$ cat config.mk
export PLATFORM = ihp-sg13g2
export DESIGN_NAME = alarm_controller
export DESIGN_NICKNAME = d
export VERILOG_FILES = /design/src/rtl/alarm_pkg.sv /design/src/rtl/comparator.sv /design/src/rtl/alarm_controller.sv
export SDC_FILE = /design/constraint.sdc
export NUM_CORES = 1
export LEC_CHECK = 0
export ABC_AREA = 1
export BUFFER_PORTS_ARGS = -buffer_cell sg13g2_buf_4
export CORE_MARGIN = 24
export CORE_UTILIZATION = 52
export DETAILED_ROUTE_END_ITERATION = 12
export GPL_ROUTABILITY_DRIVEN = 1
export PLACE_DENSITY_LB_ADDON = 0.2
export SETUP_SLACK_MARGIN = 0.4
export SLEW_MARGIN = 20
export SYNTH_ARGS = -nofsm -noshare
export SYNTH_HDL_FRONTEND = slang
export SYNTH_SLANG_ARGS = --single-unit
$ cat constraint.sdc
create_clock -name clk -period 1 [get_ports clk]
set_input_delay 0.1 -clock clk [delete_from_list [all_inputs] [get_ports clk]]
set_output_delay 0.1 -clock clk [all_outputs]
set_load 0.005 [all_outputs]
$ cat src/rtl/alarm_pkg.sv
// Shared types and constants for the alarm controller: FSM states and
// BCD digit geometry used by the snapshot muxes.
package alarm_pkg;

  localparam int BCD_W      = 4;
  localparam int NUM_DIGITS = 4;

  typedef enum logic [1:0] {
    IDLE   = 2'd0,
    CMP    = 2'd1,
    RING   = 2'd2,
    SNOOZE = 2'd3
  } state_t;

  typedef logic [$clog2(NUM_DIGITS)-1:0] digit_idx_t;

  // Comparison walks from the most significant digit (H1) downward
  localparam digit_idx_t DIGIT_LAST = digit_idx_t'(NUM_DIGITS - 1);

endpackage

$ cat src/rtl/comparator.sv
// 4-bit equality comparator shared across the team's control blocks.
// Purely combinational; no special handling of any code point.
module comparator (
  input  logic [3:0] a,
  input  logic [3:0] b,
  output logic       eq
);

  assign eq = (a == b);

endmodule

$ cat src/rtl/alarm_controller.sv
// Alarm sequencer: digit-serial time compare on one shared comparator,
// then ring / snooze timing driven by the external sec_tick.
//
//   state  | meaning
//   IDLE   | waiting for min_tick with alarm armed
//   CMP    | comparing one snapshot digit per cycle, H1 first
//   RING   | alarm sounding, counting ring seconds
//   SNOOZE | silenced, counting snooze seconds before re-ringing
module alarm_controller
  import alarm_pkg::*;
#(
  parameter int RING_SECONDS   = 60,
  parameter int SNOOZE_SECONDS = 300,
  parameter int MAX_SNOOZE     = 3
) (
  input  logic        clk,
  input  logic        rst,
  input  logic        alarm_en,
  input  logic        min_tick,
  input  logic        sec_tick,
  input  logic [15:0] cur_time,
  input  logic [15:0] alarm_time,
  input  logic        stop,
  input  logic        snooze,
  output logic        ring,
  output logic        match,
  output logic        busy
);

  localparam int MAX_SEC = (RING_SECONDS > SNOOZE_SECONDS) ? RING_SECONDS : SNOOZE_SECONDS;
  localparam int CNT_W   = (MAX_SEC < 2) ? 1 : $clog2(MAX_SEC + 1);
  localparam int SNZ_W   = (MAX_SNOOZE < 2) ? 1 : $clog2(MAX_SNOOZE + 1);

  state_t            state, state_nxt;
  logic [15:0]       snap_cur, snap_alarm;
  digit_idx_t        idx;
  logic [CNT_W-1:0]  sec_cnt;
  logic [SNZ_W-1:0]  snz_cnt;
  logic              match_q;

  logic [BCD_W-1:0]  dig_cur, dig_alarm;
  logic              dig_eq;

  logic do_snap, idx_dec, match_set;
  logic cnt_clr, cnt_inc, snz_clr, snz_inc;
  logic ring_done, snooze_done;

  assign dig_cur   = snap_cur[{idx, 2'b00} +: BCD_W];
  assign dig_alarm = snap_alarm[{idx, 2'b00} +: BCD_W];

  comparator u_cmp (
    .a  (dig_cur),
    .b  (dig_alarm),
    .eq (dig_eq)
  );

  // Timeout fires on the sec_tick that would bring the count to the limit
  assign ring_done   = sec_tick && (int'(sec_cnt) >= RING_SECONDS - 1);
  assign snooze_done = sec_tick && (int'(sec_cnt) >= SNOOZE_SECONDS - 1);

  always_comb begin
    state_nxt = state;
    do_snap   = 1'b0;
    idx_dec   = 1'b0;
    match_set = 1'b0;
    cnt_clr   = 1'b0;
    cnt_inc   = 1'b0;
    snz_clr   = 1'b0;
    snz_inc   = 1'b0;
    case (state)
      IDLE: begin
        if (alarm_en && min_tick) begin
          do_snap   = 1'b1;
          state_nxt = CMP;
        end
      end
      CMP: begin
        if (!alarm_en || !dig_eq) begin
          state_nxt = IDLE;
        end else if (idx == '0) begin
          state_nxt = RING;
          match_set = 1'b1;
          cnt_clr   = 1'b1;
          snz_clr   = 1'b1;
        end else begin
          idx_dec = 1'b1;
        end
      end
      RING: begin
        if (!alarm_en || stop || ring_done) begin
          state_nxt = IDLE;
        end else if (snooze) begin
          if (int'(snz_cnt) < MAX_SNOOZE) begin
            state_nxt = SNOOZE;
            snz_inc   = 1'b1;
            cnt_clr   = 1'b1;
          end else begin
            state_nxt = IDLE;
          end
        end else if (sec_tick) begin
          cnt_inc = 1'b1;
        end
      end
      SNOOZE: begin
        if (!alarm_en || stop) begin
          state_nxt = IDLE;
        end else if (snooze_done) begin
          state_nxt = RING;
          cnt_clr   = 1'b1;
        end else if (sec_tick) begin
          cnt_inc = 1'b1;
        end
      end
      default: state_nxt = IDLE;
    endcase
  end

  always_ff @(posedge clk) begin
    if (rst) begin
      state      <= IDLE;
      snap_cur   <= '0;
      snap_alarm <= '0;
      idx        <= DIGIT_LAST;
      sec_cnt    <= '0;
      snz_cnt    <= '0;
      match_q    <= 1'b0;
    end else begin
      state   <= state_nxt;
      match_q <= match_set;
      if (do_snap) begin
        snap_cur   <= cur_time;
        snap_alarm <= alarm_time;
        idx        <= DIGIT_LAST;
      end else if (idx_dec) begin
        idx <= idx - 1'b1;
      end
      // Saturating so the count can never wrap back below a limit
      if (cnt_clr) begin
        sec_cnt <= '0;
      end else if (cnt_inc && (sec_cnt != '1)) begin
        sec_cnt <= sec_cnt + 1'b1;
      end
      if (snz_clr) begin
        snz_cnt <= '0;
      end else if (snz_inc) begin
        snz_cnt <= snz_cnt + 1'b1;
      end
    end
  end

  assign ring  = (state == RING);
  assign busy  = (state != IDLE);
  assign match = match_q;

endmodule

# After elaboration in Yosys (flattened, before gate mapping)

Index checks and enable logic that the tools add are counted.

Bits in registers: 48
Input port bits: 39
Output and inout bits: 3
Logic and storage cells: 70

$add $sub $neg: 3
$lt $le $gt $ge: 3
Equal/unequal tests: 9
Shifts and indexed selects: 2
Mux-type cells: 30
Reduce and logical (&&, ||, !) cells: 16

Operator list:

| operator            | number |
|---|---|
| $shiftx 16x5->4     | 2 |
| $mux 1              | 19 |
| $mux 2              | 8 |
| $add 9x1->9 const B | 1 |
| $ge 9x6->1 const B  | 1 |
| $ge 9x9->1 const B  | 1 |
| $ne 9x9->1 const B  | 1 |
| $pmux 2 s4          | 1 |
| $ne 3x3->1 const B  | 2 |
| $reduce_or 2->1     | 3 |
| $eq 2x2->1 const B  | 2 |
| $eq 4x4->1          | 1 |
| $logic_and 1x1->1   | 4 |
| $logic_not 2->1     | 2 |
| $reduce_and 4->1    | 1 |
| $logic_or 1x1->1    | 3 |
| $ne 3x2->1 const B  | 1 |
| $pmux 1 s3          | 1 |
| $add 2x1->2 const B | 1 |
| $eq 2x1->1 const B  | 1 |
| $logic_not 1->1     | 2 |
| $lt 2x2->1 const B  | 1 |
| $ne 2x2->1 const B  | 1 |
| $pmux 1 s2          | 1 |
| other kinds (2)     | 2 |

# Depth between registers and ports, before layout

Gate-level depths: netlist (run 1).

Word-level depth: 7
Depth in mapped cells: 13
Mapped depth without buffers: 12

# Cells and area by module

Synthesis (run 1) repeated with hierarchy kept, for this count alone.

Cell total of the unflattened synthesis: 325
Area, all modules: 4641.0 µm²

By module, submodules not included:

| module           | instances | cells an instance | area an instance (µm²) |
|---|---|---|---|
| alarm_controller | 1         | 318               | 4561.1 |
| comparator       | 1         | 7                 | 79.8 |

# Worst setup path after synthesis (run 1)

OpenSTA, ideal clock, no wires.

Path type: reg-to-reg
From: reg idx[0]
To: reg state[1]
Library setup time: 0.119 ns
Data arrival time: 0.983 ns
Slack: -0.102 ns
Cell stages (with the launch flop): 12
Period minus slack after synthesis: 1.102 ns
Cell sequence: dfrbpq_1 -> buf_16 -> inv_8 -> nand2_2 -> nor2b_2 -> nor2_2 -> nand2_2 -> nand3_1 -> nor2b_2 -> nand3_1 -> nand3_1 -> nor2b_2

Word-level cells in the longest chain between the ends: 6
Elaborated cells on any way between the ends: 10
Those cells by class: eq/ne: 2; shift: 2; mux: 2; reduce/logical: 4

RTL lines:

| element                                                         | line                                           | text |
|---|---|---|
| start, declared                                                 | alarm_controller.sv:36                         | `digit_idx_t idx;` |
| start signal, assigned                                          | alarm_controller.sv:135                        | `idx <= idx - 1'b1;` |
| $shiftx 16x5->4, on equally long branches                       | alarm_controller.sv:48, alarm_controller.sv:49 |  |
| $eq 4x4->1                                                      | comparator.sv:9                                | `assign eq = (a == b);` |
| $logic_not 1->1                                                 | alarm_controller.sv:78                         | `if (!alarm_en \|\| !dig_eq) begin` |
| $logic_or 1x1->1                                                | alarm_controller.sv:78                         |  |
| $ne 3x3->1 (no source line) or $mux 2 (tied branches)           | --                                             |  |
| $reduce_and 4->1 (no source line) or $pmux 2 s4 (tied branches) | --                                             |  |
| end signal, assigned                                            | alarm_controller.sv:128                        | `state <= state_nxt;` |
| end, declared                                                   | alarm_controller.sv:34                         | `state_t state, state_nxt;` |

Parallel ways exist; a longest one is shown, timed or not.
A chain may end at the register's enable or synchronous reset.

# Worst setup path in the final report (run 1)

From: reg idx[0]
To: reg sec_cnt[8]

Word-level cells in the longest chain between the ends: 7
Elaborated cells on any way between the ends: 10
Those cells by class: eq/ne: 1; shift: 2; mux: 3; reduce/logical: 4

RTL lines:

| element                                   | line                                           | text |
|---|---|---|
| $shiftx 16x5->4, on equally long branches | alarm_controller.sv:48, alarm_controller.sv:49 |  |
| $eq 4x4->1                                | comparator.sv:9                                |  |
| $logic_not 1->1                           | alarm_controller.sv:78                         |  |
| $logic_or 1x1->1                          | alarm_controller.sv:78                         |  |
| $mux 1 *                                  | alarm_controller.sv:78                         |  |
| $pmux 1 s3 *                              | alarm_controller.sv:70                         | `case (state)` |
| $reduce_or 2->1 (no source line) *        | --                                             |  |
| end signal, assigned                      | alarm_controller.sv:141                        | `sec_cnt <= sec_cnt + 1'b1;` |
| end, declared                             | alarm_controller.sv:37                         | `logic [CNT_W-1:0] sec_cnt;` |

Every way passes the cells marked *; elsewhere a longest branch is shown, timed or not.

==> results of run 1 <==
## worst register-to-register path, delay by kind of cell (launching register included)
kind            cells  stage delay, ps
compound gates      1              70
flops               1             270
simple gates        8             520
buf+inv             3             230
## final timing paths
path / end / slack (ps) / cells past startpoint
worst min register to register: snz_cnt[1] / 300 / 2
worst min-delay path: snap_cur[4] / 30 / 3
worst max-delay path: sec_cnt[8] / -210 / 12
worst max register to register: sec_cnt[8] / -210 / 12
## repair_timing
action / CTS / global route
resized for setup: 55 / 30
pin swaps: 15 / 18
hold buffers: 1 / 3
setup buffers: 13 / 2
hold endpoints to repair: 1 / 3
endpoints found under the setup margin: 51 / 51
gates cloned: 0 / 0
## where the power goes
part           switching, mW  internal, mW  total (mW)
sequential             0.131          2.97        3.10
combinational          0.743         0.988        1.73
clock                  0.423         0.376       0.799
## routing by layer
| layer | part of all wire, % | vias up |
|---|---|---|
| Metal1 | - | 1408 |
| Metal2 | 56 | 1124 |
| Metal3 | 38 | 80 |
| Metal4 | 5.4 | 7 |
| Metal5 | 0.85 | - |
## layout make-up
cell class | count | area share [%]
repair buffers | 149 | 25.9
inverters | 49 | 4.01
multi-input cells | 212 | 30.4
clock buffers | 13 | 2.20
tie cells | 48 | 4.81
flip-flops and latches | 48 | 32.6
## state kept, by name (all words and copies together) (netlist names)
register and flops:
snap_alarm 16, snap_cur 16, sec_cnt 9, idx 2
snz_cnt 2, state 2, match 1
## cells in the mapped netlist, types with 5 or more instances
master and n:
sg13g2_dfrbpq_1 48, sg13g2_inv_1 46, sg13g2_a21oi_1 39, sg13g2_nand2_1 35, sg13g2_o21ai_1 33, sg13g2_nor2_1 23, sg13g2_xnor2_1 18, sg13g2_nand3_1 11
sg13g2_nand2_2 10, sg13g2_nor2_2 9, sg13g2_buf_1 8, sg13g2_nor2b_1 7, sg13g2_nor2b_2 6, sg13g2_nor3_1 5
## logic make-up (layout without fill, tap and decap cells)
kind of cell           Yosys count  in the layout  synth area share (%)
buffers and inverters           62            211                  9.17
XOR/XNOR                        21             21                  6.31
flip-flops                      48             48                  48.7
other                            1             48                 0.150
AO/OA/AOI/OAI                   76             76                  14.7
AND/OR/NAND/NOR                115            115                  21.0
==> results by group, run 1 <==
Global route
  – Antenna violations before repair: 0
  – Overflow after GRT: 0
  – Global-route Metal2 utilization: 18.3%
  – First-pass GRT wire length: 16,200 um
  – Via count of the first global-routing pass: 2,686
  – Most used routing layer in global routing: Metal2
  – Global-route track usage on Metal3: 9.41%
  – Metal4 Usage GRT: 0.386%
  – Gr usage total: 6.76%
  – Pin count of the biggest net entering global routing: 9

STA
  – Final setup margin: -206 ps
  – Number of slew-limit violations in the final report: 0
  – Worst relative slew slack: 92.6%
  – Hold_ws: 25.3 ps
  – Transition time at the pin with the least slew margin: 186 ps
  – Final hold violation count: 0
  – Sum of negative setup slack: -2500 ps
  – Unrepaired setup endpoints after global routing: yes
  – Final worst path period share: 121%
  – Maximum achievable frequency: 829 MHz
  – Final critical-path required period: 1210 ps
  – Max-fanout violation count: 0
  – Max Clock Skew: 7.43 ps
  – Final setup viols: 23

Worst setup path
  – Sort of element at the start of the critical path: register
  – Worst EP required: 1120 ps
  – Stage delay of the slowest cell on the critical path: 270 ps
  – Nature of the critical path endpoint: register
  – Worst Path Arrival: 1320 ps
  – Critical setup path kind: register to register
  – Crit Path Max Fanout: 7
  – Chain of cells forming the critical path: inv_8 > nand2_2 > nand3_1 > nand2_2 > nand2_2 > nand3_1 > nor2b_2 > a21oi_2 > nand3_1 > buf_1 > buf_2 > nor2_2
  – CP max-delay cell: sg13g2_dfrbpq_2
  – Crit. Startpoint: idx[0]
  – Buffers and inverters on the worst path: 3
  – Startpoint of the lowest-slack register-to-register path: idx[0]
  – Kind of cell with the highest combined delay on the critical path: simple AND/OR/NAND/NOR gates

Power
  – P per Cell Area: 778 mW/mm^2
  – Worst-case vdd ir drop: 0.0112 V
  – Total power of the final layout: 5.63 mW
  – Pleak: 156 nW

Final layout
  – Final cell utilization of the core: 83.2%
  – Post-route cell area: 0.00724 sq mm
  – Area of the multi-input gates: 0.00220 sq mm
  – Count of non-filler cells in the finished layout: 519
  – Final layout net count: 556
  – Most common cell after layout, fill and taps aside: sg13g2_buf_1
  – Fillers: 319
  – Antenna fix cells: 0
  – Share of cells above drive strength 1: 31.4%
  – Highest-count cells in the layout ignoring fill and taps: sg13g2_buf_1, sg13g2_buf_4, sg13g2_tiehi, sg13g2_inv_1, sg13g2_dfrbpq_1
  – Flip-flop and latch area: 0.00236 sq mm
  – Synth-to-layout area growth: 50.1%

Placement
  – Placed instance count: 487
  – Global placer's final weighted congestion: 0.481
  – Total placed instance area: 0.00637 sq mm
  – Number of port buffers: 41
  – Post-Place Setup Slack: -203 ps
  – Estimated wirelength of the detail-placed design: 7070 um

Die
  – Core Area: 0.00871 sq mm
  – Well-Tap Cells: 0
  – Starting density of the core: 55.4%
  – Die height: 144 um
  – Full die area: 0.0208 sq mm
  – X dimension of the die: 144 um
  – # rows: 24
  – Number of top-level pins: 42

Drt
  – Final ANT Viol Nets: 0
  – Total detailed-routing wirelength: 10,100 um
  – Routed wire per std cell: 19.5 um
  – Metal4 WL: 552 um
  – Routed wl Metal3: 3860 um
  – Iteration-0 DRC Markers: 186
  – DR pass1 iterations: 4
  – Per-cell via count in the routed design: 5.05
  – Detailed-route via count: 2,619
  – Detailed-routing wirelength on Metal2: 5640 um
  – Total DRC errors in the routed layout: 0

Clock network
  – Clock tree from TritonCTS: done
  – Depth of the CTS H-tree: 3
  – Total CTS buffers: 9
  – Clock transition at the registers of the reported paths: 50 ps
  – Max clock buf depth: 2
  – Cell at the root of the clock tree: sg13g2_buf_4
  – Insertion delay of the later-clocked pin in the worst-skew pair: 230 ps
  – CTS Sinks: 48

Synth
  – Most frequently used flop master after synthesis: sg13g2_dfrbpq_1
  – Portion of synthesized cell area occupied by the leading cell type: 48.7%
  – Register area share after synthesis: 48.7%
  – Seq cells post-synth: 48
  – Distinct cell type count of the synthesized netlist: 28
  – Synth Instances: 323
  – Main area contributors after synthesis: sg13g2_dfrbpq_1, sg13g2_a21oi_1, sg13g2_o21ai_1
  – Post-synthesis instance area: 0.00483 sq mm
  – Library cell with the largest summed area after synthesis: sg13g2_dfrbpq_1
  – Synthesis warning total: 1
  – Avg Cell Area, Syn: 14.9 sq um

Hold path
  – Worst min-delay path category: input pin to register
  – Source of the worst hold timing path: cur_time[4]

Status
  – Outcome: complete, but fails checks
  – Violated checks: setup timing

Flow run
  – # Max-Cap Violations: 0
Power figures use the tool's default switching activity.
==> run 2: changes to the inputs <==
Settings changed: CORE_UTILIZATION 52 to 45.
==> run 2 against run 1 <==
The run still ends with setup timing unresolved. Wire length fell by 6.3%. Via count decreased by 5.0%. Register-to-register slack improved by 20 ps. Die area rose by 10%. Power grew 1.8%. Flip-flop and latch count unchanged. Non-clock buffer count did not move. Largest power group unchanged. Largest cell class unchanged. Highest routed layer is now Metal4. Utilization down 11 points.
==> results by group, run 2 (synthesized netlist as in run 1, its figures left out) <==
STA
  – Max Clock Skew: 5.18 ps (was 7.43 ps)
  – Final setup margin: -185 ps (was -206 ps)
  – Number of slew-limit violations in the final report: 0 (unchanged)
  – Final critical-path required period: 1180 ps (was 1210 ps)
  – Max-fanout violation count: 0 (unchanged)
  – Final worst path period share: 118% (was 121%)
  – Final hold violation count: 0 (unchanged)
  – Transition time at the pin with the least slew margin: 172 ps (was 186 ps)
  – Maximum achievable frequency: 844 MHz (was 829 MHz)
  – Final setup viols: 30 (was 23)
  – Worst relative slew slack: 93.1% (was 92.6%)
  – Unrepaired setup endpoints after global routing: yes (unchanged)

Global route
  – Overflow after GRT: 0 (unchanged)
  – Pin count of the biggest net entering global routing: 9 (unchanged)
  – Most used routing layer in global routing: Metal2 (unchanged)
  – Metal4 Usage GRT: 0.116% (was 0.386%)
  – Global-route Metal2 utilization: 14.3% (was 18.3%)
  – Gr usage total: 5.61% (was 6.76%)
  – Via count of the first global-routing pass: 2,603 (was 2,686)
  – First-pass GRT wire length: 15,200 um (was 16,200 um)
  – Global-route track usage on Metal3: 8.66% (was 9.41%)
  – Antenna violations before repair: 0 (unchanged)

Die
  – Full die area: 0.0230 sq mm (was 0.0208 sq mm)
  – Well-Tap Cells: 0 (unchanged)
  – Die height: 152 um (was 144 um)
  – Starting density of the core: 47.6% (was 55.4%)
  – Core Area: 0.0101 sq mm (was 0.00871 sq mm)
  – # rows: 26 (was 24)
  – X dimension of the die: 152 um (was 144 um)
  – Number of top-level pins: 42 (unchanged)

Power
  – P per Cell Area: 785 mW/mm^2 (was 778 mW/mm^2)
  – Fraction of power spent switching nets: 22.0% (was 23.0%)
  – Switch Pwr: 1.26 mW (was 1.30 mW)
  – Total power of the final layout: 5.74 mW (was 5.63 mW)
  – Share of power burned in combinational logic: 31.4% (was 30.7%)
  – Sequential Power Share: 54.2% (was 55.1%)
  – Worst-case vdd ir drop: 0.0137 V (was 0.0112 V)
  – Cell Int Power: 4.47 mW (was 4.34 mW)
  – Clock share of power: 14.4% (was 14.2%)
  – Pleak: 234 nW (was 156 nW)

Final layout
  – Fillers: 478 (was 319)
  – Area of the multi-input gates: 0.00215 sq mm (was 0.00220 sq mm)
  – Highest-count cells in the layout ignoring fill and taps: sg13g2_buf_1, sg13g2_buf_4, sg13g2_tiehi, sg13g2_inv_1, sg13g2_dfrbpq_1 (unchanged)
  – Count of non-filler cells in the finished layout: 522 (was 519)
  – Synth-to-layout area growth: 51.4% (was 50.1%)
  – Registers with the highest flip-flop counts: snap_alarm: 16 flops, snap_cur: 16 flops, sec_cnt: 9 flops (unchanged)
  – Final layout net count: 556 (unchanged)
  – Most common cell after layout, fill and taps aside: sg13g2_buf_1 (unchanged)
  – Final cell utilization of the core: 72.1% (was 83.2%)
  – Flip-flop and latch area: 0.00237 sq mm (was 0.00236 sq mm)
  – Antenna fix cells: 0 (unchanged)
  – Share of cells above drive strength 1: 30.1% (was 31.4%)

Worst setup path
  – Kind of cell with the highest combined delay on the critical path: simple AND/OR/NAND/NOR gates (unchanged)
  – Chain of cells forming the critical path: buf_1 > nand2_1 > nor2_2 > nor2_1 > nand2_2 > nor2b_2 > nand3_1 > buf_4 > nand2_2 > nand2_2 > nand2_1 > nor2b_2 (was inv_8 > nand2_2 > nand3_1 > nand2_2 > nand2_2 > nand3_1 > nor2b_2 > a21oi_2 > nand3_1 > buf_1 > buf_2 > nor2_2)
  – Critical setup path kind: register to register (unchanged)
  – Crit Path Max Fanout: 8 (was 7)
  – Buffers and inverters on the worst path: 2 (was 3)
  – Crit. Startpoint: idx[0] (unchanged)
  – Worst Path Arrival: 1300 ps (was 1320 ps)
  – Startpoint of the lowest-slack register-to-register path: idx[0] (unchanged)
  – Sort of element at the start of the critical path: register (unchanged)
  – Stage delay of the slowest cell on the critical path: 270 ps (about the same)
  – Worst EP required: 1110 ps (was 1120 ps)
  – CP max-delay cell: sg13g2_dfrbpq_2 (unchanged)
  – Most common cell type on the critical path: sg13g2_nand2_2
  – Nature of the critical path endpoint: register (unchanged)

Placement
  – Number of port buffers: 41 (unchanged)
  – Estimated wirelength of the detail-placed design: 7360 um (was 7070 um)
  – Placed instance count: 489 (was 487)
  – Global placer's final weighted congestion: 0.503 (was 0.481)

Clock network
  – Cell at the root of the clock tree: sg13g2_buf_4 (unchanged)
  – Total CTS buffers: 9 (unchanged)
  – Insertion delay of the later-clocked pin in the worst-skew pair: 220 ps (was 230 ps)
  – Clock tree from TritonCTS: done (unchanged)
  – Depth of the CTS H-tree: 3 (unchanged)
  – CTS Sinks: 48 (unchanged)
  – Clock transition at the registers of the reported paths: 50 ps (about the same)
  – Max clock buf depth: 2 (unchanged)

Hold path
  – Source of the worst hold timing path: rst (was cur_time[4])
  – Worst min-delay path category: input pin to register (unchanged)

Drt
  – Per-cell via count in the routed design: 4.76 (was 5.05)
  – DR pass1 iterations: 4 (unchanged)
  – Iteration-0 DRC Markers: 88 (was 186)
  – Final ANT Viol Nets: 0 (unchanged)
  – Detailed-route via count: 2,487 (was 2,619)
  – Total DRC errors in the routed layout: 0 (unchanged)
  – Routed wire per std cell: 18.2 um (was 19.5 um)
  – Total detailed-routing wirelength: 9490 um (was 10,100 um)

Status
  – Outcome: complete, but fails checks (unchanged)
  – Violated checks: setup timing (unchanged)

Flow run
  – # Max-Cap Violations: 0 (unchanged)
==> run 2: final timing paths <==
kind / end / slack (ps) / cells after the start
setup / recovery: state[1] / -180 / 12
hold / removal: match / 30 / 2
setup reg to reg: state[1] / -180 / 12
hold reg to reg: snz_cnt[1] / 300 / 2
==> run 2: power by group through the flow <==
stage / Clock (mW) / Combinational (mW) / Sequential (mW)
2_1_floorplan: 0 / 0.748 / 3.10
3_3_place_gp: 0 / 1.16 / 3.12
5_1_grt: 0.942 / 1.95 / 3.13
4_1_cts: 0.855 / 1.62 / 3.10
6_report: 0.826 / 1.80 / 3.11
3_5_place_dp: 0 / 1.19 / 3.13
==> run 2: final cells by class <==
type	count	area share, %
timing repair buffer	149	26.9
clock buffer	16	2.48
tie	48	4.77
sequential	48	32.4
multi-input combinational	212	29.4
inverter	49	4.00
==> run 2: per-stage QoR <==
stage | setup TNS [ps] | cell area (sq um) | hold slack (ps) | worst slack (ps)
after detailed placement | -5490 | 6380 | 267 | -214
after global routing | -6620 | 7310 | 7.48 | -273
after CTS | -2300 | 7090 | 24.0 | -164
after floorplan | -528 | 5240 | 159 | -74.8
final | -2410 | 7310 | 28.9 | -185
after global placement | -3320 | 6360 | 264 | -149
==> run 2: timing repair <==
item,4_1_cts,5_1_grt
hold buffers,0,0
setup endpoints to repair,51,51
hold endpoints to repair,0,0
gates resized for setup,55,35
pin swaps,9,15
setup buffers,13,4
==> run 2: metal layers <==
metal   routed length [um]  vias up
Metal4                 271        0
Metal3                3810       47
Metal1                   -     1413
Metal2                5410     1027
Metal5                   0        -
==> run 3: changes to the inputs <==
Clock period 1 ns to 1.3 ns, I/O delays scaled along.
==> run 3 against run 2 <==
The flow now finishes without violations. Wire length grew 5.8%. Power shrank 22%. Cell count shrank 5.9%. Via count shrank 1.8%. Cell area shrank 1.2%. Flip-flop and latch count is the same. Setup slack gained 280 ps. Die area is the same. Largest cell class unchanged. First-iteration DRC count grew 69%. Hold slack gained 13 ps. Global-route usage is essentially flat. Highest routed layer unchanged.
==> results by group, run 3 (synthesized netlist as in run 1, its figures left out) <==
STA
  – Unrepaired setup endpoints after global routing: yes (unchanged)
  – Maximum achievable frequency: 832 MHz (was 844 MHz)
  – Final critical-path required period: 1200 ps (was 1180 ps)
  – Number of slew-limit violations in the final report: 0 (unchanged)
  – Final setup viols: 0 (was 30)
  – Final hold violation count: 0 (unchanged)
  – Max Clock Skew: 9.46 ps (was 5.18 ps)
  – Worst relative slew slack: 91.9% (was 93.1%)
  – Sum of negative setup slack: 0 ps (was -2410 ps)
  – Final worst path period share: 92.5% (was 118%)
  – Transition time at the pin with the least slew margin: 203 ps (was 172 ps)
  – Max-fanout violation count: 0 (unchanged)

Drt
  – Total DRC errors in the routed layout: 0 (unchanged)
  – Final ANT Viol Nets: 0 (unchanged)
  – DR pass1 iterations: 4 (unchanged)
  – Detailed-route via count: 2,442 (was 2,487)
  – Iteration-0 DRC Markers: 149 (was 88)
  – Total detailed-routing wirelength: 10,000 um (was 9490 um)
  – Routed wire per std cell: 20.4 um (was 18.2 um)
  – Per-cell via count in the routed design: 4.97 (was 4.76)

Power
  – P per Cell Area: 618 mW/mm^2 (was 785 mW/mm^2)
  – Worst-case vdd ir drop: 0.00898 V (was 0.0137 V)
  – Pleak: 240 nW (was 234 nW)
  – Fraction of power spent switching nets: 22.8% (was 22.0%)
  – Cell Int Power: 3.45 mW (was 4.47 mW)
  – Switch Pwr: 1.02 mW (was 1.26 mW)
  – Clock share of power: 14.6% (was 14.4%)
  – Sequential Power Share: 53.7% (was 54.2%)
  – Share of power burned in combinational logic: 31.7% (was 31.4%)

Clock network
  – Clock tree from TritonCTS: done (unchanged)
  – Insertion delay of the later-clocked pin in the worst-skew pair: 240 ps (was 220 ps)
  – CTS Sinks: 48 (unchanged)
  – Number of hold-repair buffers added at the cts stage: 0 (unchanged)
  – Depth of the CTS H-tree: 3 (unchanged)
  – Clock transition at the registers of the reported paths: 50 ps (about the same)
  – Max clock buf depth: 2 (unchanged)
  – Total CTS buffers: 9 (unchanged)
  – Cell at the root of the clock tree: sg13g2_buf_4 (unchanged)

Final layout
  – Synth-to-layout area growth: 49.6% (was 51.4%)
  – Antenna fix cells: 0 (unchanged)
  – Share of cells above drive strength 1: 35.2% (was 30.1%)
  – Highest-count cells in the layout ignoring fill and taps: sg13g2_buf_1, sg13g2_buf_4, sg13g2_tiehi, sg13g2_inv_1, sg13g2_dfrbpq_1 (unchanged)
  – Fillers: 498 (was 478)
  – Registers with the highest flip-flop counts: snap_alarm: 16 flops, snap_cur: 16 flops, sec_cnt: 9 flops (unchanged)
  – Final layout net count: 525 (was 556)
  – Count of non-filler cells in the finished layout: 491 (was 522)
  – Most common cell after layout, fill and taps aside: sg13g2_buf_1 (unchanged)
  – Area of the multi-input gates: 0.00221 sq mm (was 0.00215 sq mm)
  – Flip-flop and latch area: 0.00237 sq mm (unchanged)

Global route
  – First-pass GRT wire length: 15,000 um (was 15,200 um)
  – Gr usage total: 5.58% (was 5.61%)
  – Pin count of the biggest net entering global routing: 9 (unchanged)
  – Via count of the first global-routing pass: 2,535 (was 2,603)
  – Antenna violations before repair: 0 (unchanged)
  – Overflow after GRT: 0 (unchanged)

Placement
  – Estimated wirelength of the detail-placed design: 6660 um (was 7360 um)
  – Placed instance count: 424 (was 489)
  – Global placer's final weighted congestion: 0.491 (was 0.503)
  – Number of port buffers: 41 (unchanged)

Worst setup path
  – Critical setup path kind: register to register (unchanged)
  – Logic depth of the worst register-to-register path: 11 (was 12)
  – Sort of element at the start of the critical path: register (unchanged)
  – Worst Path Arrival: 1320 ps (was 1300 ps)
  – End of the worst register-to-register path: snz_cnt[1] (was state[1])
  – Reg2Reg Setup Slack: 100 ps (was -180 ps)
  – Worst EP required: 1420 ps (was 1110 ps)
  – Nature of the critical path endpoint: register (unchanged)
  – Startpoint of the lowest-slack register-to-register path: sec_cnt[0] (was idx[0])
  – Crit Path Max Fanout: 3 (was 8)

Die
  – Core Area: 0.0101 sq mm (unchanged)
  – Die height: 152 um (unchanged)
  – Full die area: 0.0230 sq mm (unchanged)
  – Number of top-level pins: 42 (unchanged)
  – Well-Tap Cells: 0 (unchanged)
  – X dimension of the die: 152 um (unchanged)
  – # rows: 26 (unchanged)
  – Starting density of the core: 47.6% (unchanged)

Hold path
  – Cell depth of the worst hold path: 2 (unchanged)
  – Hold worst-path end: match (unchanged)
  – Source of the worst hold timing path: rst (unchanged)
  – Worst min-delay path category: input pin to register (unchanged)

Flow run
  – # Max-Cap Violations: 0 (unchanged)

Status
  – Outcome: completed (was complete, but fails checks)
run 3: cell count changes in the layout (fill, tap and decap cells not counted), sizes merged:
cell,change
buf,-31
run 3: area by class of cell:
class | count | area share, %
Tie cell | 48 | 4.82
Timing Repair Buffer | 118 | 25.2
Sequential cell | 48 | 32.8
Multi-Input combinational cell | 212 | 30.6
Clock buffer | 16 | 2.51
Inverter | 49 | 4.05
run 3: how the worst max path moves through the flow:
stage / startpoint / endpoint / slack [ps] / cells past startpoint
2_1_floorplan: idx[0] / state[1] / 230 / 13
3_3_place_gp: idx[1] / idx[0] / 70 / 10
5_1_grt: sec_cnt[3] / snz_cnt[1] / 20 / 11
3_5_place_dp: idx[1] / sec_cnt[7] / 50 / 11
4_1_cts: idx[0] / state[1] / 160 / 13
6_report: sec_cnt[0] / snz_cnt[1] / 100 / 11
run 3: per-layer routing:
metal   part of all wire [%]  routed length [um]  up-vias  global-route usage, %
Metal4                   3.5                 356        0                  0.135
Metal5                     0                   0        -                      0
Metal3                    39                3930       47                   8.69
Metal1                     -                   -     1350                      -
Metal2                    57                5750     1045                   14.1
run 3: stage by stage:
| step | util (%) | total power, mW | worst slack [ps] | area, sq um | hold slack, ps |
|---|---|---|---|---|---|
| after floorplan | - | 2.92 | 225 | 5190 | 189 |
| after global placement | 57.6 | 3.17 | 68.0 | 5840 | 282 |
| after detailed placement | 57.6 | 3.18 | 50.5 | 5840 | 287 |
| after CTS | 65.5 | 4.13 | 156 | 6640 | 35.6 |
| after global routing | 71.2 | 4.69 | 21.0 | 7220 | 19.3 |
| final | 71.2 | 4.47 | 97.4 | 7220 | 42.0 |
run 3: critical path, stage by stage (launching register included):
cell and delay, ps:
sg13g2_dfrbpq_2 190, sg13g2_nand2_2 40, sg13g2_a21oi_2 70, sg13g2_o21ai_1 150, sg13g2_buf_1 100, sg13g2_buf_1 70, sg13g2_buf_1 70, sg13g2_buf_1 70
sg13g2_buf_1 60, sg13g2_buf_1 70, sg13g2_nand4_1 90, sg13g2_a21oi_1 90
run 3: repair_timing:
item                       CTS  global route
cloned                       0             0
pin swaps                   14            24
setup endpoints to repair   48            50
setup buffers               34            17
resized for setup           53            65
run 3: power by group through the flow:
stage | logic (mW) | clock network, mW | registers [mW]
floorplan | 0.544 | 0 | 2.38
global placement | 0.759 | 0 | 2.41
detailed placement | 0.771 | 0 | 2.41
CTS | 1.07 | 0.673 | 2.39
global route | 1.54 | 0.741 | 2.41
finish | 1.41 | 0.651 | 2.40
